--- src/rtl/awgn_pkg.sv ---
// Shared helpers for the AWGN datapath blocks.
//   clog2         : ceiling log2, usable in parameter and port declarations
//   lzc_width     : width of a leading-zero count that can also hold the value WIDTH
//   lzc_zero_code : count reported for an all-zero word (MSB of the count set, rest 0)
//   LZD_LEAF_W    : width of the leaf detector in the leading-zero tree
package awgn_pkg;

  localparam int LZD_LEAF_W = 2;

  function automatic int clog2(input int value);
    int r;
    r = 0;
    for (int v = value - 1; v > 0; v = v >> 1) r++;
    return r;
  endfunction

  function automatic int lzc_width(input int width);
    return clog2(width) + 1;
  endfunction

  // For a power-of-two width the value WIDTH is exactly the MSB of the count.
  function automatic int lzc_zero_code(input int width);
    return width;
  endfunction

endpackage

--- src/rtl/lzc_norm_pipe_lzd.sv ---
// lzd_tree: combinational leading-zero detector for a power-of-two width W >= 2.
// Built recursively: 2-bit leaves, merged pairwise with v = vh|vl, p = {~vh, vh ? ph : pl}.
//   a : word to inspect
//   p : number of leading zeros, meaningful only when v = 1
//   v : at least one bit of a is set
module lzd_tree
  import awgn_pkg::*;
#(
  parameter int W = 32
) (
  input  logic [W-1:0]        a,
  output logic [clog2(W)-1:0] p,
  output logic                v
);

  generate
    if (W == LZD_LEAF_W) begin : g_leaf
      assign v = a[1] | a[0];
      assign p = ~a[1];
    end else begin : g_node
      localparam int HW = W / 2;

      logic [clog2(HW)-1:0] ph;
      logic [clog2(HW)-1:0] pl;
      logic                 vh;
      logic                 vl;

      lzd_tree #(.W(HW)) u_hi (.a(a[W-1:HW]), .p(ph), .v(vh));
      lzd_tree #(.W(HW)) u_lo (.a(a[HW-1:0]), .p(pl), .v(vl));

      // A set bit in the upper half decides the count; otherwise the whole
      // upper half is leading zeros, which the new MSB of p accounts for.
      assign v = vh | vl;
      assign p = {~vh, vh ? ph : pl};
    end
  endgenerate

endmodule

--- src/rtl/lzc_norm_pipe.sv ---
// lzc_norm_pipe: two-stage pipelined leading-zero counter and normaliser.
// Stage 1 registers the word, tag, leading-zero count and zero flag; stage 2
// registers the left-shifted word so its MSB is 1 (all zeros for a zero word).
//   clk, rst              : clock, asynchronous active-high reset
//   in_valid/in_ready     : input handshake
//   in_data, in_tag       : word to normalise and its sideband tag
//   out_valid/out_ready   : output handshake
//   out_norm              : in_data << out_lzc
//   out_lzc               : leading zeros, 0..WIDTH (WIDTH for a zero word)
//   out_zero              : input word was zero
//   out_tag               : tag travelling with the result
module lzc_norm_pipe
  import awgn_pkg::*;
#(
  parameter int WIDTH = 32,
  parameter int TAG_W = 4,
  parameter int LZC_W = lzc_width(WIDTH)
) (
  input  logic             clk,
  input  logic             rst,
  input  logic             in_valid,
  output logic             in_ready,
  input  logic [WIDTH-1:0] in_data,
  input  logic [TAG_W-1:0] in_tag,
  output logic             out_valid,
  input  logic             out_ready,
  output logic [WIDTH-1:0] out_norm,
  output logic [LZC_W-1:0] out_lzc,
  output logic             out_zero,
  output logic [TAG_W-1:0] out_tag
);

  localparam logic [LZC_W-1:0] ZERO_LZC = LZC_W'(lzc_zero_code(WIDTH));

  logic [LZC_W-2:0] tree_p;
  logic             tree_v;
  logic [LZC_W-1:0] in_lzc;

  logic             s1_valid;
  logic [WIDTH-1:0] s1_data;
  logic [TAG_W-1:0] s1_tag;
  logic [LZC_W-1:0] s1_lzc;
  logic             s1_zero;

  logic             s2_adv;
  logic             s1_adv;
  logic             in_fire;
  logic             s2_load;
  logic [WIDTH-1:0] norm_next;

  lzd_tree #(.W(WIDTH)) u_lzd (
    .a (in_data),
    .p (tree_p),
    .v (tree_v)
  );

  assign in_lzc = tree_v ? {1'b0, tree_p} : ZERO_LZC;

  // Each stage may advance when it is empty or the stage after it is moving,
  // so a full pipe still accepts and emits on the same edge.
  assign s2_adv   = ~out_valid | out_ready;
  assign s1_adv   = ~s1_valid | s2_adv;
  assign in_ready = s1_adv;
  assign in_fire  = in_valid & s1_adv;
  assign s2_load  = s1_valid & s2_adv;

  // NOTE: give every always_comb output a default first, so no path leaves it unassigned and infers a latch.
  always_comb begin
    norm_next = s1_data << s1_lzc[LZC_W-2:0];
    if (s1_zero) norm_next = '0;
  end

  // NOTE: sequential state uses non-blocking assignments so every register sees pre-edge values of the others.
  always_ff @(posedge clk or posedge rst) begin
    if (rst) begin
      // NOTE: payload registers are reset too because the outputs have defined reset values; there is no memory here.
      s1_valid <= 1'b0;
      s1_data  <= '0;
      s1_tag   <= '0;
      s1_lzc   <= '0;
      s1_zero  <= 1'b0;
    end else begin
      if (s1_adv) s1_valid <= in_valid;
      if (in_fire) begin
        s1_data <= in_data;
        s1_tag  <= in_tag;
        s1_lzc  <= in_lzc;
        s1_zero <= ~tree_v;
      end
    end
  end

  always_ff @(posedge clk or posedge rst) begin
    if (rst) begin
      out_valid <= 1'b0;
      out_norm  <= '0;
      out_lzc   <= '0;
      out_zero  <= 1'b0;
      out_tag   <= '0;
    end else begin
      if (s2_adv) out_valid <= s1_valid;
      if (s2_load) begin
        out_norm <= norm_next;
        out_lzc  <= s1_lzc;
        out_zero <= s1_zero;
        out_tag  <= s1_tag;
      end
    end
  end

endmodule

--- config.mk ---
export PLATFORM = asap7
export DESIGN_NAME = lzc_norm_pipe
export DESIGN_NICKNAME = d
export VERILOG_FILES = /design/src/rtl/awgn_pkg.sv /design/src/rtl/lzc_norm_pipe_lzd.sv /design/src/rtl/lzc_norm_pipe.sv
export SDC_FILE = /design/constraint.sdc
export NUM_CORES = 1
export LEC_CHECK = 0
export ABC_CLOCK_PERIOD_IN_PS = 210
export BUFFER_PORTS_ARGS = -buffer_cell BUFx2_ASAP7_75t_R
export CORE_MARGIN = 0.75
export CORE_UTILIZATION = 25
export CORNER = BC
export CTS_BUF_LIST = BUFx8_ASAP7_75t_R
export DETAILED_ROUTE_END_ITERATION = 12
export GPL_ROUTABILITY_DRIVEN = 0
export SETUP_SLACK_MARGIN = 10.0
export SLEW_MARGIN = 20
export SYNTH_ARGS = -nofsm -noshare
export SYNTH_HDL_FRONTEND = slang
export SYNTH_SLANG_ARGS = --single-unit
--- constraint.sdc ---
# times in ps, capacitances in fF
create_clock -name clk -period 210 [get_ports clk]
set_input_delay 0 -clock clk [delete_from_list [all_inputs] [get_ports clk]]
set_output_delay 0 -clock clk [all_outputs]
set_load 1 [all_outputs]
Yosys cells after proc, flatten, opt, wreduce, memory -nomap -nowiden
Cells that the tools add are included.
{"block": "classes", "muxes": 17, "bitwise_logic": 69, "shifts": 1}
{"cell": "$not A1 Y1", "count": 34}
{"cell": "$or A1 B1 Y1", "count": 33}
{"cell": "$mux W32", "count": 1}
{"cell": "$shl A32 B5 Y32", "count": 1}
{"cell": "$mux W1", "count": 8}
{"cell": "$mux W2", "count": 4}
{"cell": "$mux W3", "count": 2}
{"cell": "$mux W6", "count": 1}
{"cell": "$mux W4", "count": 1}
{"cell": "$and A1 B1 Y1", "count": 2}
{"block": "word_totals", "reg_bits": 88, "wordCells": 97}

Longest topological paths before layout
Gate-level depths: netlist of the first run.
{"block": "depth", "ltp_word": 6, "depth_mapped": 8, "ltp_nobuf": 6}

Cells and area by module
A second synthesis of the first run with hierarchy kept.
{"block": "hier_totals", "cells_unflattened": 701, "hier_area_um2": 88.909}
{"module": "lzc_norm_pipe", "seq_area_each_um2": 32.601, "cells_each": 587, "n_inst": 1, "area_per_inst_um2": 78.411}
{"module": "lzd_tree at u_lzd.g_node.u_hi.g_node.u_hi.g_node.u_hi.g_node.u_hi ...", "seq_area_each_um2": 0.000, "cells_each": 2, "n_inst": 16, "area_per_inst_um2": 0.219}
{"module": "lzd_tree at u_lzd.g_node.u_hi.g_node.u_hi.g_node.u_hi ...", "seq_area_each_um2": 0.000, "cells_each": 4, "n_inst": 8, "area_per_inst_um2": 0.335}
{"module": "lzd_tree at u_lzd.g_node.u_hi.g_node.u_hi ...", "seq_area_each_um2": 0.000, "cells_each": 6, "n_inst": 4, "area_per_inst_um2": 0.496}
{"module": "lzd_tree at u_lzd.g_node.u_hi ...", "seq_area_each_um2": 0.000, "cells_each": 8, "n_inst": 2, "area_per_inst_um2": 0.714}
{"module": "lzd_tree at u_lzd", "seq_area_each_um2": 0.000, "cells_each": 10, "n_inst": 1, "area_per_inst_um2": 0.904}

Worst setup path before layout of the first run
No wires, ideal clock.
{"block": "synth_path", "path_type": "reg2reg", "start": "reg s1_lzc[1]", "end": "reg out_norm[29]", "n_path_buf": 2, "path_slack_ps": 5.0, "period_less_slack_ps": 205.0, "arrival_time_ps": 199.1, "t_required_ps": 204.1, "stages_incl_launch_ff": 8, "path_cell_list": "DFFASRHQNx1 BUFx12f BUFx3 OA21x2 AO22x1 AO221x1 AO222x2 AO222x2"}
{"block": "synth_via", "elab_chain_len": 2}
{"item": "start, declared", "line_no": "lzc_norm_pipe.sv:42", "text": "logic [LZC_W-1:0] s1_lzc;"}
{"item": "start signal, assigned", "line_no": "lzc_norm_pipe.sv:87", "text": "s1_lzc <= in_lzc;"}
{"item": "$shl A32 B5 Y32", "line_no": "lzc_norm_pipe.sv:69", "text": "norm_next = s1_data << s1_lzc[LZC_W-2:0];"}
{"item": "$mux W32", "line_no": "lzc_norm_pipe.sv:70", "text": "if (s1_zero) norm_next = '0;"}
{"item": "end signal, assigned", "line_no": "lzc_norm_pipe.sv:103", "text": "out_norm <= norm_next;"}
{"item": "end, declared", "line_no": "lzc_norm_pipe.sv:27", "text": "output logic [WIDTH-1:0] out_norm,"}
Every way passes these cells.
A chain may end at the register's enable or synchronous reset.

Worst setup path after layout of the first run
{"block": "layout_path", "start": "reg s1_lzc[1]", "end": "reg out_norm[27]"}
The elaborated chain is that of the path after synthesis.

==> results of run 1 <==
[layout make-up]
cell class              instances  area (um^2)  area share [%]
well taps                     134         3.91            3.54
inverters                      95         4.21            3.82
clock buffers                  10         1.75            1.59
multi-input cells             413         43.2            39.1
tie cells                      86         3.76            3.41
clock inverters                 6        0.437           0.397
flip-flops and latches         86         32.6            29.6
repair buffers                255         20.5            18.5
[worst max-delay path: cells and delay by family (launching register included)]
kind,cells,cell delay (ps)
flops,1,46
compound gates,5,117
buf+inv,2,46
[cells by family after synthesis]
kind of cell,synth area share [%]
buffers and inverters,10.5
AOI/OAI and AO/OA,37.4
DFF,38.5
other,0.0517
and+or+nand+nor,13.6
[cell usage after synthesis (8+ instances only)]
master,n,share of area [%]
AND2x2,19,2.0
AND3x1,8,0.83
AO21x1,70,7.2
AO221x1,16,2.8
AO22x1,22,3.4
AO32x1,16,2.2
BUFx2,36,3.1
DFFASRHQNx1,86,39
INVx1,93,4.8
NAND2x1,43,4.4
NOR2x1,11,1.1
OA211x2,41,5.7
OA21x2,94,11
OR2x2,9,0.93
OR3x1,23,2.4
[worst min-delay path by stage]
| stage | slack, ps | cells past startpoint | endpoint | from |
|---|---|---|---|---|
| CTS | 0.08 | 5 | out_valid | out_ready |
| detailed placement | 11 | 2 | out_valid | out_ready |
| global placement | 10 | 2 | out_valid | out_ready |
| finish | 2 | 5 | s1_lzc[1] | in_data[31] |
| global route | 2 | 5 | out_valid | out_ready |
| floorplan | -4 | 1 | out_valid | out_ready |
[per-layer routing]
metal	vias to the layer above	GRT usage, %
M7	-	0
M6	0	0
M2	4103	17.0
M1	2806	-
M5	0	1.62
M4	56	1.65
M3	358	13.4
[power by group through the flow]
stage | logic, mW | clock network (mW) | registers, mW
2_1_floorplan | 0.765 | 0 | 0.746
3_3_place_gp | 0.996 | 0 | 0.751
3_5_place_dp | 0.998 | 0 | 0.752
4_1_cts | 1.09 | 0.465 | 0.740
5_1_grt | 1.14 | 0.484 | 0.745
6_report | 1.09 | 0.462 | 0.739
[registers in the layout (all words and copies together) (netlist names)]
register / count
out_lzc: 6
s1_data: 32
s1_valid: 1
s1_lzc: 6
out_norm: 32
out_valid: 1
s1_tag: 4
out_tag: 4
[what timing repair did]
item,in CTS,in global routing
resized for setup,7,5
hold endpoints to repair,127,0
gates cloned,3,0
setup endpoints to repair,25,57
setup buffers,4,0
hold buffers,115,0
pin swaps,2,0
==> impl_metrics.yaml, run 1 <==
outcome:
  outcome: "finished with violations"
  violations: "setup timing"
timing:
  post-route-min-period_ps: 219
  timing.hold.ws_ps: 2.46
  tns_ps: -86.7
  drv_slew: 0
  fin_ws_ps: -9.40
  slew_headroom_pct: 50.6
  rsz0062_at_grt: "yes"
  timing.fmax_mhz: 4560
  setup_viol: 21
  skew_ps: 3.61
  tightest_slew_ps: 158
  finalHoldViolCount: 0
  post-route-period-util_pct: 104
cts:
  clk_pin_slew_ps: 15
  h-tree-depth: 3
  clock_latency_ps: 43
  root_buffer: "BUFx8"
  numCtsBuffers: 9
  cts_buffer_depth: 2
  cts.sinks: 86
  cts_tree: "done"
critical_path:
  critPathMaxStageDelay_ps: 46
  cp-start-kind: "flop"
  critPathCaptureType: "flop"
  r2r_end: "out_norm[27]"
  r2r_start: "s1_lzc[1]"
  crit_arrival_ps: 258
  worstPathRequired_ps: 248
  worstRegToRegCells: 7
  reg2reg_slack_ps: -9
  worstSetupStartpoint: "s1_lzc[1]"
  critPathSlowestCell: "DFFASRHQNx1"
  path_max_fanout: 29
  critical_path.endpoint: "out_norm[27]"
  crit_chain: "BUFx10 -> BUFx4f -> OA21x2 -> AO22x1 -> AO221x1 -> AO21x1 -> AO222x2"
  critPathKind: "flop to flop"
die:
  die_area_um2: 396
  start_util_pct: 25.5
  ioPinCount: 85
  fp-row-count: 67
  dieHeight_um: 19.9
  core_um2: 332
  die_w_um: 19.9
routing:
  wl_per_cell_um: 2.05
  drc: 0
  routed_wl_mm: 2.23
  dr.max_layer_used: "M5"
  wl_m2_um: 951
  ant_nets: 0
  avgViaCountPerCell: 6.75
  dr.pass1.iters: 4
  dr_wl_m4_um: 165
  drt_iter0_markers: 190
  vias: 7323
  route.m3.wl_mm: 1.05
grt:
  grt_pass1_wl_mm: 3.44
  grt_max_degree: 87
  grtUsageTotal_pct: 6.89
  first_global_vias: 6540
  overflow: 0
logic_synthesis:
  ys_ff_latch: 86
  netlist-cell-type-count: 37
  yosysSeqAreaShare_pct: 38.5
  synth_cells: 644
  synth_top_flop_cell: "DFFASRHQNx1"
  synthArstFlopShare_pct: 100
  yosysWarnings: 1
  syn_area_um2: 84.6
  syn_avg_cell_area_um2: 0.131
placement:
  place_hpwl_mm: 1.72
  pre_cts_ws_ps: -4.71
  port_buffers: 84
  place_area_um2: 98.9
  numPlacedInstances: 947
power_and_ir_drop:
  combPwrFrac_pct: 47.5
  p_switching_uw: 793
  power_mw: 2.29
  leakage_nw: 56.4
  intPower_mw: 1.49
  clkPwrFrac_pct: 20.2
  seqPwrFrac_pct: 32.3
  swShare_pct: 34.7
  max-vdd-ir-drop_uv: 4890
  powerDensity_nw_per_um2: 20700
cells_and_area:
  final_cell_mix: "BUFx2, OA21x2, INVx1"
  final_nets: 986
  instances_no_fill: 1085
  stdcell_area_um2: 110
  final_common_cell: "BUFx2"
  fin_util_pct: 33.2
  area_growth_pct: 30.4
  fillCellCount: 1639
  drive_gt1_share_pct: 48.1
  antenna_cells: 0
min_path:
  hp-class: "input port to flop"
run:
  max_cap_viol_count: 0
(Power assumes the default switching activity.)
==> run 2: changes to the inputs <==
--- a/config.mk
+++ b/config.mk
@@ -7,12 +7,14 @@
 export LEC_CHECK = 0
 export ABC_CLOCK_PERIOD_IN_PS = 210
 export BUFFER_PORTS_ARGS = -buffer_cell BUFx2_ASAP7_75t_R
+export CELL_PAD_IN_SITES_DETAIL_PLACEMENT = 1
+export CELL_PAD_IN_SITES_GLOBAL_PLACEMENT = 1
 export CORE_MARGIN = 0.75
 export CORE_UTILIZATION = 25
 export CORNER = BC
-export CTS_BUF_LIST = BUFx8_ASAP7_75t_R
 export DETAILED_ROUTE_END_ITERATION = 12
 export GPL_ROUTABILITY_DRIVEN = 0
+export PLACE_DENSITY_LB_ADDON = 0.1
 export SETUP_SLACK_MARGIN = 10.0
 export SLEW_MARGIN = 20
 export SYNTH_ARGS = -nofsm -noshare
==> impl_metrics.yaml, run 2 (synthesis results as in run 1) <==
routing:
  drc: 0
  dr.pass1.iters: 3
  vias: 7551
  ant_nets: 0
  avgViaCountPerCell: 6.75
  drt_iter0_markers: 193
  routed_wl_mm: 2.67
  wl_per_cell_um: 2.38
min_path:
  whs_endpoint: "s1_lzc[0]"
  min_from: "in_data[29]"
  hp-class: "input port to flop"
  min_delay_path_depth: 5
grt:
  first_global_vias: 7430
  grt_pass1_wl_mm: 4.09
  overflow: 0
  grtUsageTotal_pct: 8.41
  grt_max_degree: 52
power_and_ir_drop:
  leakage_nw: 60.1
  max-vdd-ir-drop_uv: 4420
  powerDensity_nw_per_um2: 20400
critical_path:
  worstSetupStartpoint: "s1_lzc[1]"
  path_max_fanout: 5
  critPathKind: "flop to flop"
  critPathCaptureType: "flop"
  critPathSlowestCell: "DFFASRHQNx1"
  r2r_end: "out_norm[25]"
  critPathMaxStageDelay_ps: 50
  crit_arrival_ps: 268
  path_delay_family: "compound AO/OA/AOI/OAI gates"
  reg2reg_slack_ps: -13
  path_buf_inv: 3
  r2r_start: "s1_lzc[1]"
  worstPathRequired_ps: 255
  crit_chain: "BUFx10 -> BUFx6f -> BUFx6f -> OA211x2 -> OR3x1 -> OA211x2 -> OR3x1 -> AO32x1"
  worstRegToRegCells: 8
  cp-start-kind: "flop"
cts:
  clock_latency_ps: 50
  h-tree-depth: 3
  clk_pin_slew_ps: 20
  cts_tree: "done"
  cts.sinks: 86
  numCtsBuffers: 9
  cts_buffer_depth: 2
  root_buffer: "BUFx4"
cells_and_area:
  area_growth_pct: 34.6
  final_nets: 1019
  final_cell_mix: "BUFx2, OA21x2, INVx1"
  drive_gt1_share_pct: 51.3
  antenna_cells: 0
  final_common_cell: "BUFx2"
  instances_no_fill: 1118
  fin_util_pct: 34.3
  top_regs: "out_norm: 32 flops, s1_data: 32 flops"
die:
  die_w_um: 19.9
  start_util_pct: 25.5
  core_um2: 332
  fp-row-count: 67
  die_area_um2: 396
  dieHeight_um: 19.9
  ioPinCount: 85
timing:
  rsz0062_at_grt: "yes"
  skew_ps: 4.00
  setup_viol: 23
  drv_slew: 0
  fin_ws_ps: -13.4
  post-route-min-period_ps: 223
  tightest_slew_ps: 89.4
  post-route-period-util_pct: 106
  slew_headroom_pct: 72.0
  timing.hold.ws_ps: 2.29
  finalHoldViolCount: 0
  timing.fmax_mhz: 4480
placement:
  numPlacedInstances: 945
  port_buffers: 84
  place_hpwl_mm: 1.98
outcome:
  violations: "setup timing"
  outcome: "finished with violations"
run:
  max_cap_viol_count: 0
-- run 2: layer usage --
layer | vias up | GRT usage [%] | wire length (um)
M4 | 54 | 1.89 | 134
M7 | - | 0 | 0
M2 | 4376 | 20.0 | 1170
M5 | 0 | 1.83 | 57
M3 | 249 | 17.1 | 1310
M6 | 0 | 0 | 0
M1 | 2872 | - | -
-- run 2: tightest hold or removal path, cell delays in order --
cell	delay [ps]
BUFx2	10
BUFx2	14
AO21x1	13
AOI221x1	12
AO221x1	16
-- run 2: area by class of cell --
cell class              count  area, um^2
tie cells                  86        3.76
well taps                 134        3.91
repair buffers            288        23.6
clock inverters             1      0.0875
fillers                  2006         218
flip-flops and latches     86        32.6
clock buffers              15        1.94
multi-input cells         413        43.7
inverters                  95        4.21
-- run 2: stage by stage --
step / area (um^2) / setup slack, ps / TNS (ps) / total power, mW
floorplan: 88.4 / 6.61 / 0 / 1.51
global placement: 98.5 / -11.6 / -85.4 / 1.76
detailed placement: 98.5 / -14.5 / -131 / 1.77
CTS: 113 / -11.2 / -117 / 2.34
global route: 114 / -17.9 / -268 / 2.42
finish: 114 / -13.4 / -130 / 2.33
-- run 2: what timing repair did --
item                                   4_1_cts  5_1_grt
hold buffers                               139        4
endpoints found under the hold margin      107        4
resized for setup                           32        7
gates cloned                                 4        0
pin swaps                                   22       11
setup buffers                               10        2
setup endpoints to repair                   29       53
-- run 2: worst max path at each step --
stage | end | slack, ps | cells after the start
finish | out_norm[25] | -13 | 8
global route | out_norm[25] | -18 | 8
CTS | out_norm[25] | -11 | 8
detailed placement | out_norm[16] | -14 | 7
global placement | out_norm[16] | -12 | 7
floorplan | out_norm[27] | 7 | 7
-- run 2: power by group --
part           switching [mW]  total (mW)  internal, mW  leakage [nW]
Clock                   0.216       0.450         0.234          1.67
Sequential             0.0634       0.738         0.675          10.0
Combinational           0.524        1.14         0.613          48.3
Total                   0.803        2.33          1.52          60.1
==> run 3: changes to the inputs <==
--- a/config.mk
+++ b/config.mk
@@ -13,8 +13,9 @@
 export CORE_UTILIZATION = 25
 export CORNER = BC
 export DETAILED_ROUTE_END_ITERATION = 12
-export GPL_ROUTABILITY_DRIVEN = 0
+export GPL_ROUTABILITY_DRIVEN = 1
 export PLACE_DENSITY_LB_ADDON = 0.1
+export RECOVER_POWER = 100
 export SETUP_SLACK_MARGIN = 10.0
 export SLEW_MARGIN = 20
 export SYNTH_ARGS = -nofsm -noshare
==> impl_metrics.yaml, run 3 (synthesis results as in run 1) <==
outcome:
  outcome: "finished with violations"
  violations: "setup timing"
min_path:
  hp-class: "input port to flop"
die:
  dieHeight_um: 19.9
  ioPinCount: 85
  fp-row-count: 67
  start_util_pct: 25.5
  core_um2: 332
  die_w_um: 19.9
  die_area_um2: 396
critical_path:
  path_max_fanout: 5
  cp-start-kind: "flop"
  crit_arrival_ps: 268
  path_delay_family: "compound AO/OA/AOI/OAI gates"
  critPathCaptureType: "flop"
  critPathKind: "flop to flop"
  path_buf_inv: 3
  worstPathRequired_ps: 255
  critPathMaxStageDelay_ps: 50
  crit_chain: "BUFx10 -> BUFx6f -> BUFx6f -> OA211x2 -> OR3x1 -> OA211x2 -> OR3x1 -> AO32x1"
  critPathSlowestCell: "DFFASRHQNx1"
cells_and_area:
  antenna_cells: 0
  instances_no_fill: 1118
  fillCellCount: 2004
  top_regs: "out_norm: 32 flops, s1_data: 32 flops"
  final_common_cell: "BUFx2"
  final_nets: 1019
  final_cell_mix: "BUFx2, OA21x2, INVx1"
  area_growth_pct: 34.1
  drive_gt1_share_pct: 51.1
  ff_latch_area_um2: 32.6
  stdcell_area_um2: 113
  fin_util_pct: 34.2
  multi_input_area_um2: 43.7
routing:
  ant_nets: 0
  wl_m2_mm: 1.16
  drc: 0
  dr_wl_m4_um: 136
  vias: 7567
  wl_per_cell_um: 2.39
  drt_iter0_markers: 188
  avgViaCountPerCell: 6.77
  routed_wl_mm: 2.67
  route.m3.wl_mm: 1.32
  dr.pass1.iters: 3
cts:
  root_buffer: "BUFx4"
  clk_pin_slew_ps: 20
  clock_latency_ps: 50
  cts.sinks: 86
  numCtsBuffers: 9
  cts_buffer_depth: 2
  h-tree-depth: 3
  cts_tree: "done"
timing:
  finalHoldViolCount: 0
  post-route-min-period_ps: 223
  timing.fmax_mhz: 4470
  rsz0062_at_grt: "yes"
  skew_ps: 3.82
  slew_headroom_pct: 56.9
  post-route-period-util_pct: 106
  setup_viol: 31
  tightest_slew_ps: 138
  drv_slew: 0
  tns_ps: -149
  fin_ws_ps: -13.5
grt:
  overflow: 0
  grt_max_degree: 52
  grt_pass1_wl_mm: 4.09
  first_global_vias: 7430
  grtUsageTotal_pct: 8.41
power_and_ir_drop:
  swShare_pct: 34.6
  max-vdd-ir-drop_uv: 4410
  clkPwrFrac_pct: 19.4
  intPower_mw: 1.52
  power_mw: 2.32
  powerDensity_nw_per_um2: 20500
  seqPwrFrac_pct: 31.8
  p_switching_uw: 803
  leakage_nw: 59.5
  combPwrFrac_pct: 48.8
placement:
  gp_congestion: 0.562
  port_buffers: 84
  place_hpwl_mm: 1.98
  place_area_um2: 98.5
  numPlacedInstances: 945
run:
  max_cap_viol_count: 0
-- run 3: power by group through the flow --
| stage | combinational, mW | clock, mW | sequential (mW) |
|---|---|---|---|
| floorplan | 0.765 | 0 | 0.746 |
| global placement | 1.01 | 0 | 0.751 |
| detailed placement | 1.02 | 0 | 0.752 |
| CTS | 1.14 | 0.458 | 0.740 |
| global route | 1.19 | 0.480 | 0.746 |
| finish | 1.13 | 0.451 | 0.739 |
-- run 3: what timing repair did --
action | 4_1_cts | 5_1_grt
pin swaps | 22 | 11
gates resized for setup | 32 | 7
hold endpoints to repair | 107 | 4
setup endpoints to repair | 29 | 53
hold buffers | 139 | 4
setup buffers | 10 | 2
gates cloned | 4 | 0
-- run 3: area by class of cell --
type | count | area share, %
multi-input cells | 413 | 38.5
flip-flops and latches | 86 | 28.7
repair buffers | 288 | 20.5
inverters | 95 | 3.70
well taps | 134 | 3.44
tie cells | 86 | 3.32
clock buffers | 15 | 1.71
clock inverters | 1 | 0.0771
-- run 3: worst min-delay path, cell delays in order --
cell,delay (ps)
BUFx2,10
BUFx2,14
AO21x1,13
AOI221x1,12
AO221x1,16
-- run 3: path summary, 6_finish.rpt --
| check | start | endpoint | slack (ps) | cells past startpoint |
|---|---|---|---|---|
| min | in_data[29] | s1_lzc[0] | 2 | 5 |
| max in group asynchronous | rst | s1_data[2] | 147 | 6 |
| min in group asynchronous | rst | out_tag[3] | 16 | 6 |
| min reg2reg | out_lzc[5] | out_lzc[5] | 39 | 1 |
| max | s1_lzc[1] | out_norm[25] | -13 | 8 |
| max reg2reg | s1_lzc[1] | out_norm[25] | -13 | 8 |
-- run 3: metal layers --
metal  part of all wire (%)  vias up  GRT usage (%)
M3                       49      270           17.1
M4                      5.1       54           1.89
M1                        -     2872              -
M2                       43     4371           20.0
M6                        0        0              0
M7                        0        -              0
M5                      2.1        0           1.83
-- run 3: through the flow --
step / hold slack, ps / setup WS [ps]
final: 2.11 / -13.5
after detailed placement: 10.9 / -14.5
after global placement: 10.5 / -11.6
after CTS: 0.183 / -11.2
after global routing: 0.00263 / -17.9
after floorplan: -4.34 / 6.61
